<file path="src/rtl/mx_rx_frame_buf_if.sv">
// Bus bundle for mx_rx_frame_buf: receiver byte stream in, host read side out.
// master = traffic source / host, slave = the frame buffer.
interface mx_rx_frame_buf_if #(
    parameter int DEPTH = 64
);
    localparam int PW = $clog2(DEPTH) + 1;

    logic          cardet;
    logic [7:0]    rx_data;
    logic          rx_write;
    logic          rx_error;
    logic          rd_en;
    logic [7:0]    rd_data;
    logic          rd_valid;
    logic          frame_ready;
    logic [PW-1:0] frame_len;
    logic          overflow;
    logic [7:0]    drop_cnt;

    modport master (
        output cardet, rx_data, rx_write, rx_error, rd_en,
        input  rd_data, rd_valid, frame_ready, frame_len, overflow, drop_cnt
    );

    modport slave (
        input  cardet, rx_data, rx_write, rx_error, rd_en,
        output rd_data, rd_valid, frame_ready, frame_len, overflow, drop_cnt
    );
endinterface

</file>
<file path="src/rtl/mx_rx_frame_buf.sv">
// Single-frame receive buffer behind mx_rcvr. Captures one cardet-delimited
// frame into RAM, presents it to the host via rd_en/rd_data, and discards
// errored or oversized frames (counting them in drop_cnt).
// Optional build macro MX_RXBUF_ADDR_FILTER_EN: drop frames whose first byte
// is neither MY_ADDR nor broadcast 8'hFF, without counting them.
module mx_rx_frame_buf #(
    parameter int         DEPTH   = 64,
    parameter logic [7:0] MY_ADDR = 8'h2A
) (
    input  logic               clk,
    input  logic               rst,
    mx_rx_frame_buf_if.slave   bus
);
    localparam int PW = $clog2(DEPTH) + 1;

    typedef enum logic [1:0] {IDLE, RECV, HOLD, DROP} state_t;

    state_t        state, state_nx;
    logic          cardet_q, cardet_prev;
    logic          rise, fall;
    logic [7:0]    mem [DEPTH];
    logic [PW-1:0] wr_ptr, wr_nx, rd_ptr, len_q;
    logic [7:0]    rd_data_q, drop_q;
    logic          rd_valid_q, ready_q, ovf_q;
    logic          store, inc_drop, set_ovf, load_hold, rd_fire, rd_last;
    logic          addr_bad;

    assign rise    = cardet_q & ~cardet_prev;
    assign fall    = ~cardet_q & cardet_prev;
    assign wr_nx   = wr_ptr + PW'(store);
    assign rd_last = (rd_ptr + PW'(1)) == len_q;

`ifdef MX_RXBUF_ADDR_FILTER_EN
    assign addr_bad = bus.rx_write && (wr_ptr == '0) &&
                      (bus.rx_data != MY_ADDR) && (bus.rx_data != 8'hFF);
`else
    // Station address only matters when the filter is built in.
    logic [7:0] unused_my_addr;
    assign unused_my_addr = MY_ADDR;
    assign addr_bad       = 1'b0;
`endif

    // State register.
    always_ff @(posedge clk or negedge rst) begin
        if (!rst) state <= IDLE;
        else      state <= state_nx;
    end

    // Next-state and per-cycle control strobes.
    always_comb begin
        state_nx  = state;
        store     = 1'b0;
        inc_drop  = 1'b0;
        set_ovf   = 1'b0;
        load_hold = 1'b0;
        rd_fire   = 1'b0;
        case (state)
            IDLE: if (rise) state_nx = RECV;
            RECV: begin
                if (bus.rx_error) begin
                    // Error wins even over a byte arriving in the same cycle.
                    state_nx = DROP;
                    inc_drop = 1'b1;
                end else if (bus.rx_write && (wr_ptr == PW'(DEPTH))) begin
                    state_nx = DROP;
                    set_ovf  = 1'b1;
                    inc_drop = 1'b1;
                end else if (addr_bad) begin
                    state_nx = DROP;
                end else begin
                    store = bus.rx_write;
                    // A byte coinciding with the fall is part of the frame.
                    if (fall) begin
                        if (wr_nx != '0) begin
                            state_nx  = HOLD;
                            load_hold = 1'b1;
                        end else begin
                            state_nx = IDLE;
                        end
                    end
                end
            end
            HOLD: begin
                if (bus.rd_en) begin
                    rd_fire = 1'b1;
                    if (rd_last) state_nx = IDLE;
                end
                // No room for a second frame: it is lost, once per carrier.
                if (rise) inc_drop = 1'b1;
            end
            DROP: if (!cardet_q) state_nx = IDLE;
            default: state_nx = IDLE;
        endcase
    end

    // Frame RAM write port; contents need no reset.
    always_ff @(posedge clk) begin
        if (store) mem[wr_ptr[PW-2:0]] <= bus.rx_data;
    end

    // Carrier sync, pointers, host outputs and status.
    always_ff @(posedge clk or negedge rst) begin
        if (!rst) begin
            // Sync flops come up "high" so a carrier already present at
            // release is not mistaken for a rise; a low carrier just reads
            // as a fall, which IDLE ignores.
            cardet_q    <= 1'b1;
            cardet_prev <= 1'b1;
            wr_ptr      <= '0;
            rd_ptr      <= '0;
            len_q       <= '0;
            rd_data_q   <= '0;
            rd_valid_q  <= 1'b0;
            ready_q     <= 1'b0;
            ovf_q       <= 1'b0;
            drop_q      <= '0;
        end else begin
            cardet_q    <= bus.cardet;
            cardet_prev <= cardet_q;
            rd_valid_q  <= rd_fire;
            if (state == IDLE) wr_ptr <= '0;
            else if (store)    wr_ptr <= wr_nx;
            if (load_hold) begin
                len_q   <= wr_nx;
                ready_q <= 1'b1;
                rd_ptr  <= '0;
            end
            if (rd_fire) begin
                rd_data_q <= mem[rd_ptr[PW-2:0]];
                rd_ptr    <= rd_ptr + PW'(1);
                if (rd_last) ready_q <= 1'b0;
            end
            if (set_ovf)                    ovf_q <= 1'b1;
            else if (state == IDLE && rise) ovf_q <= 1'b0;
            if (inc_drop && drop_q != 8'hFF) drop_q <= drop_q + 8'd1;
        end
    end

    assign bus.rd_data     = rd_data_q;
    assign bus.rd_valid    = rd_valid_q;
    assign bus.frame_ready = ready_q;
    assign bus.frame_len   = len_q;
    assign bus.overflow    = ovf_q;
    assign bus.drop_cnt    = drop_q;
endmodule

</file>
<file path="src/flat_wrapper.sv">
// flat-port wrapper written by rule: the top's interface ports become plain ports
module mx_rx_frame_buf_flat 
#(
    parameter int         DEPTH   = 64,
    parameter logic [7:0] MY_ADDR = 8'h2A
)
  (clk, rst, bus_cardet, bus_rx_data, bus_rx_write, bus_rx_error, bus_rd_en, bus_rd_data, bus_rd_valid, bus_frame_ready, bus_frame_len, bus_overflow, bus_drop_cnt);
  mx_rx_frame_buf_if #(.DEPTH(DEPTH)) bus_i ();
  input  logic clk;
  input  logic rst;
  input wire logic [$bits(bus_i.cardet)-1:0] bus_cardet;
  input wire logic [$bits(bus_i.rx_data)-1:0] bus_rx_data;
  input wire logic [$bits(bus_i.rx_write)-1:0] bus_rx_write;
  input wire logic [$bits(bus_i.rx_error)-1:0] bus_rx_error;
  input wire logic [$bits(bus_i.rd_en)-1:0] bus_rd_en;
  output wire logic [$bits(bus_i.rd_data)-1:0] bus_rd_data;
  output wire logic [$bits(bus_i.rd_valid)-1:0] bus_rd_valid;
  output wire logic [$bits(bus_i.frame_ready)-1:0] bus_frame_ready;
  output wire logic [$bits(bus_i.frame_len)-1:0] bus_frame_len;
  output wire logic [$bits(bus_i.overflow)-1:0] bus_overflow;
  output wire logic [$bits(bus_i.drop_cnt)-1:0] bus_drop_cnt;
  assign bus_i.cardet = bus_cardet;
  assign bus_i.rx_data = bus_rx_data;
  assign bus_i.rx_write = bus_rx_write;
  assign bus_i.rx_error = bus_rx_error;
  assign bus_i.rd_en = bus_rd_en;
  assign bus_rd_data = bus_i.rd_data;
  assign bus_rd_valid = bus_i.rd_valid;
  assign bus_frame_ready = bus_i.frame_ready;
  assign bus_frame_len = bus_i.frame_len;
  assign bus_overflow = bus_i.overflow;
  assign bus_drop_cnt = bus_i.drop_cnt;
  mx_rx_frame_buf #(.DEPTH(DEPTH), .MY_ADDR(MY_ADDR)) u_core (.clk(clk), .rst(rst), .bus(bus_i));
endmodule
</file>
<file path="config.mk">
export PLATFORM = ihp-sg13g2
export DESIGN_NAME = mx_rx_frame_buf_flat
export DESIGN_NICKNAME = d
export VERILOG_FILES = /design/src/rtl/mx_rx_frame_buf_if.sv /design/src/rtl/mx_rx_frame_buf.sv /design/src/flat_wrapper.sv
export SDC_FILE = /design/constraint.sdc
export NUM_CORES = 1
export LEC_CHECK = 0
export BUFFER_PORTS_ARGS = -buffer_cell sg13g2_buf_4
export CAP_MARGIN = 20
export CORE_MARGIN = 20
export CORE_UTILIZATION = 51
export CTS_CLUSTER_SIZE = 6
export DETAILED_ROUTE_END_ITERATION = 12
export PLACE_DENSITY = 0.8
export RECOVER_POWER = 25
export SYNTH_ARGS = -nofsm -noshare
export SYNTH_HDL_FRONTEND = slang
export SYNTH_SLANG_ARGS = --single-unit
</file>
<file path="constraint.sdc">
create_clock -name clk -period 3.7 [get_ports clk]
set_input_delay 0.185 -clock clk [delete_from_list [all_inputs] [get_ports clk]]
set_output_delay 0.185 -clock clk [all_outputs]
set_load 0.03 [all_outputs]
</file>
### Word level (Yosys, flattened, before mapping)

Memories as Yosys holds them, arrays and structs flattened. A register that Yosys moved wholly into a read port is not among the register bits.
Cells that the tools add are included.

| storage, ports and cells | value |
|---|---|
| memory bits (writable) | 512 |
| input port bits | 14 |
| register bits after elaboration | 36 |
| memories kept | 1 |
| logic and storage cells | 75 |
| output and inout bits | 26 |

| operators by class | value |
|---|---|
| add/sub/neg operators | 3 |
| reduce and logical (&&, ||, !) cells | 10 |
| equality and inequality tests | 11 |
| muxes and demuxes | 36 |
| bitwise gates (word level) | 4 |

Memory list:

| memory | words | bits a word | rd ports | clocked after memory_dff | write ports | RTL line | RTL |
|---|---|---|---|---|---|---|---|
| u_core.mem | 64 | 8 | 1 | 1 | 1 | mx_rx_frame_buf.sv:21 | `logic [7:0] mem [DEPTH];` |

Operator list:

| operator | count |
|---|---|
| 7-bit 2-to-1 mux | 4 |
| 1-bit 2-to-1 mux | 22 |
| 2-bit 2-to-1 mux | 8 |
| 8-bit by 1-bit adder with 8-bit output, second input constant | 1 |
| 8-bit inequality test, second input constant | 1 |
| 2-bit one-hot mux with 4 select lines | 1 |
| 7-bit by 1-bit adder with 7-bit output | 1 |
| 7-bit by 1-bit adder with 7-bit output, second input constant | 1 |
| 7-bit equality test | 1 |
| 7-bit equality test, second input constant | 1 |
| 7-bit nonzero test | 1 |
| 2-bit nonzero test | 3 |
| 5-bit AND reduction | 1 |
| 2-bit equality test, second input constant | 2 |
| 2-bit by 1-bit inequality test with 1-bit output, second input constant | 2 |
| 2-bit inequality test, second input constant | 2 |
| 4-bit by 2-bit inequality test with 1-bit output, second input constant | 1 |
| 1-bit logical AND | 3 |
| 1-bit bitwise AND | 2 |
| 2-bit by 1-bit equality test with 1-bit output, second input constant | 1 |
| 2-bit logical NOT | 1 |
| 1-bit inverter | 2 |
| 1-bit one-hot mux with 2 select lines | 1 |
| 1-bit logical NOT | 1 |

### Depth between registers and ports, before layout

| logic depth | value |
|---|---|
| word-level depth | 15 |
| mapped depth | 10 |
| depth with buffers taken out | 6 |

### Worst setup path after synthesis

Ideal clock, no wire load.

| path | value |
|---|---|
| path type | register -> register |
| from | register u_core.rd_ptr[0] |
| to | register u_core.rd_data_q[7], in the netlist u_core.bus.rd_data[7], read port of u_core.mem |
| cell stages (with the launch flop) | 9 |
| data arrival time | 1.344 ns |
| clock period less this slack | 1.471 ns |
| slack | 2.229 ns |
| required time | 3.573 ns |
| library setup time | 0.127 ns |
| buffers on the path | 4 |
| cells stage by stage | dfrbpq_1 > buf_2 > buf_4 > buf_4 > buf_4 > mux4_1 > mux4_1 > o21ai_1 > nand3b_1 |

RTL lines:

| what | RTL line | RTL |
|---|---|---|
| start: declaration | mx_rx_frame_buf.sv:22 | `logic [PW-1:0] wr_ptr, wr_nx, rd_ptr, len_q;` |
| start signal: assignment | mx_rx_frame_buf.sv:130 | `rd_ptr <= rd_ptr + PW'(1);` |
| end: declaration | mx_rx_frame_buf.sv:23 | `logic [7:0] rd_data_q, drop_q;` |

### Worst setup path after layout

| path | value |
|---|---|
| from | register u_core.state[0] |
| to | memory u_core.mem[7][3] |

| between the ends | value |
|---|---|
| word-level cells in the longest chain between the ends | 4 |

RTL lines:

| what | RTL line | RTL |
|---|---|---|
| start: declaration | mx_rx_frame_buf.sv:18 | `state_t state, state_nx;` |
| start signal: assignment | mx_rx_frame_buf.sv:46 | `else state <= state_nx;` |
| 2-bit by 1-bit equality test with 1-bit output | mx_rx_frame_buf.sv:57 | `case (state)` |
| 1-bit 2-to-1 mux | mx_rx_frame_buf.sv:57 |  |
| 1-bit 2-to-1 mux | mx_rx_frame_buf.sv:98 | `if (store) mem[wr_ptr[PW-2:0]] <= bus.rx_data;` |
| 1-bit 2-to-1 mux (implied by the code) | mx_rx_frame_buf.sv:98 |  |
| end: declaration | mx_rx_frame_buf.sv:21 |  |

Every way passes these cells.

==> run metrics <==
worst slew pin tran=963 ps; WP data required=3910 ps; max-cap violation count=0; antenna violations before repair=0; I/O pin count=40; root buffer cell=buf_16; Worst path slowest cell=nor3_1; largest net degree at the start of global routing=17; Final Wtd Congestion=0.515; max incr delay on CP=810 ps; die area=0.120 mm2; fin crit share=0.716; sequential-to-total area share from yosys stat=0.569; Hold Fails Final Rpt=0; endpoint class of the critical path=flip-flop; Leak Pwr=2680 nW; Post-route DRC=0; hpwl dp=65500 um; Area contributors post-synth=dfrbpq_1, mux2_1, mux4_1; port bufs=39; via/cell ratio=6.43; Die X=346 um; fill cell count=4166; Max-Slew Margin vs Limit=0.616; flops & latches, synth=556; fin util=0.609; # H-tree levels=4; CP most frequent cell=nand2b_1; Mapped Area=0.0479 mm2; Setup Viol. Count Final=0; share of layout cells above drive strength 1=0.0516; Slew Limit Fails=0; first-pass detailed-route iteration total=5; status=complete, but fails checks; DIE HEIGHT=346 um; DRT antenna net count=0; core box area=0.0926 mm2; FF/Latch Area=0.0272 mm2; Clk pin slew, worst setup/hold paths=20 ps; synth warn=1; RSZ-0062 raised after global routing=false; Hold WS=59.7 ps; Synth cell types=38; crit-path cells=buf_1 -> nand2b_1 -> nor4_1 -> nand2b_1 -> nor3_1 -> mux2_1; Clock Path Buffers=3; class of the most critical setup path=reg -> reg; Syn Inst Count=1863; crit-path max FO=8; final net count=2493; Clk Latency, worst-skew pair=350 ps; clock skew=24.0 ps; # resized after CTS=0; # hold bufs at CTS=1; All-Layer GR Usage=0.0974; CTS tree=done; Setup Buffers After CTS=0; ANT cells=0; Starting Density=0.517; Worst setup SP type=flip-flop; CTS buffer count=110; area delta synth->final=17.8%; # rows=80; wl on Metal2=46400 um; WL final=90100 um; Multi-input gate area=0.0186 mm2; pins over their fanout limit=1; failing checks=max-fanout violations; PwrDens=321 mW/mm2; drt first-iter violations=949; clock net sink count=556; vias in the first global route=17300; Peak Freq=377 MHz; min-delay worst type=in -> reg; routed vias=15900; Tapcells=0; Critical Path AT=2860 ps; cell taking the most area after synthesis=dfrbpq_1; WL per Instance=36.3 um; first-pass GRT wire length=135000 um; setup TNS=0 ps; VDD IR-drop max=0.00482 V; post-synth top area share=0.569; gr ovfl total=0; wire length on Metal4=3040 um; minimum clock period=2650 ps; Metal3 WL=40600 um; dominant synthesized flop cell=dfrbpq_1; post-synthesis area per instance=25.7 um2
layout make-up:
cell class,instances,share of cell area
Sequential cell,556,0.483
Tie cell,512,0.0658
Clock inverter,1,0.000129
Inverter,23,0.00225
Clock buffer,113,0.0908
Timing Repair Buffer,206,0.0286
Multi-Input combinational cell,1070,0.330
path summary, 6_finish.rpt:
| kind | end | slack [ps] | from | cells past startpoint |
|---|---|---|---|---|
| max in group asynchronous | u_core.bus.rd_data[5] | 2590 | rst | 4 |
| worst max register to register | u_core.mem[7][3] | 1050 | u_core.state[0] | 6 |
| worst min register to register | u_core.cardet_prev | 270 | u_core.cardet_q | 0 |
| worst max-delay path | u_core.mem[7][3] | 1050 | u_core.state[0] | 6 |
| min in group asynchronous | u_core.wr_ptr[0] | 540 | rst | 2 |
| worst min-delay path | u_core.mem[33][6] | 60 | bus_rx_data[6] | 2 |
sequential cells by signal, indices dropped and copies added (netlist names), 2 cells and up:
signal	cells
u_core.bus.frame_len	7
u_core.bus.rd_data	8
u_core.bus.drop_cnt	8
u_core.state	2
u_core.mem	512
u_core.rd_ptr	7
u_core.wr_ptr	7
critical path: cells and delay by family (launching register included):
family | cells | cell delay (ps)
AND/OR/NAND/NOR | 4 | 1830
flip-flops | 1 | 220
buffers and inverters | 1 | 140
multiplexers | 1 | 310
layout by cell type (no fill, tap or decap), drive strengths merged, types with 19 or more instances in the layout:
| master | n |
|---|---|
| buf | 315 |
| inv | 24 |
| mux4 | 129 |
| dfrbpq | 556 |
| tiehi | 512 |
| nor2b | 21 |
| mux2 | 567 |
| nor2 | 67 |
| a21oi | 31 |
| nor3 | 25 |
| o21ai | 39 |
| nand2b | 19 |
| nand2 | 71 |
synth_stat cells (3+ instances only):
library cell and instances:
nand3b_1 5, a22oi_1 6, a21o_1 3, nor4_1 7, buf_1 129, a21oi_1 29, or2_1 4, nor3_1 24
buf_4 16, nand4_1 6, xor2_1 4, nand2b_1 18, buf_2 64, nor2b_1 21, nand3_1 15, nand2_1 70
inv_1 22, nor2_1 65, dfrbpq_1 556, and2_1 17, mux4_1 129, mux2_1 567, xnor2_1 15, o21ai_1 39
a221oi_1 12
kinds of logic after synthesis:
group,after synthesis,synth area share
muxes,696,0.317
DFF,556,0.569
and+or+nand+nor,264,0.0469
buffers and inverters,236,0.0420
AOI/OAI and AO/OA,91,0.0193
xor gates and xnor gates,19,0.00576
other,1,0.000151
power breakdown:
| group | internal [W] | total (W) | switching [W] |
|---|---|---|---|
| sequential | 0.00851 | 0.00867 | 0.000160 |
| clock | 0.00442 | 0.00639 | 0.00197 |
| combinational | 0.00176 | 0.00307 | 0.00131 |
| total | 0.0147 | 0.0181 | 0.00344 |
through the flow:
stage | total power [W] | area [um2] | worst slack [ps] | std cells
3_3_place_gp | 0.0118 | 51500 | 1390 | 2364
2_1_floorplan | 0.0112 | 51600 | 2230 | 2374
4_1_cts | 0.0182 | 56600 | 1380 | 2479
3_5_place_dp | 0.0118 | 51500 | 1360 | 2364
6_report | 0.0181 | 56400 | 1050 | 2481
5_1_grt | 0.0185 | 56400 | 910 | 2481
layer usage:
layer   GRT usage  share of wire  vias to the layer above
Metal1          -              -                     7998
Metal2      0.233           0.51                     7522
Metal3      0.160           0.45                      402
Metal4    0.00427          0.034                       24
Metal5          0         0.0019                        -
Note: power is estimated with default switching activity, not from simulation.
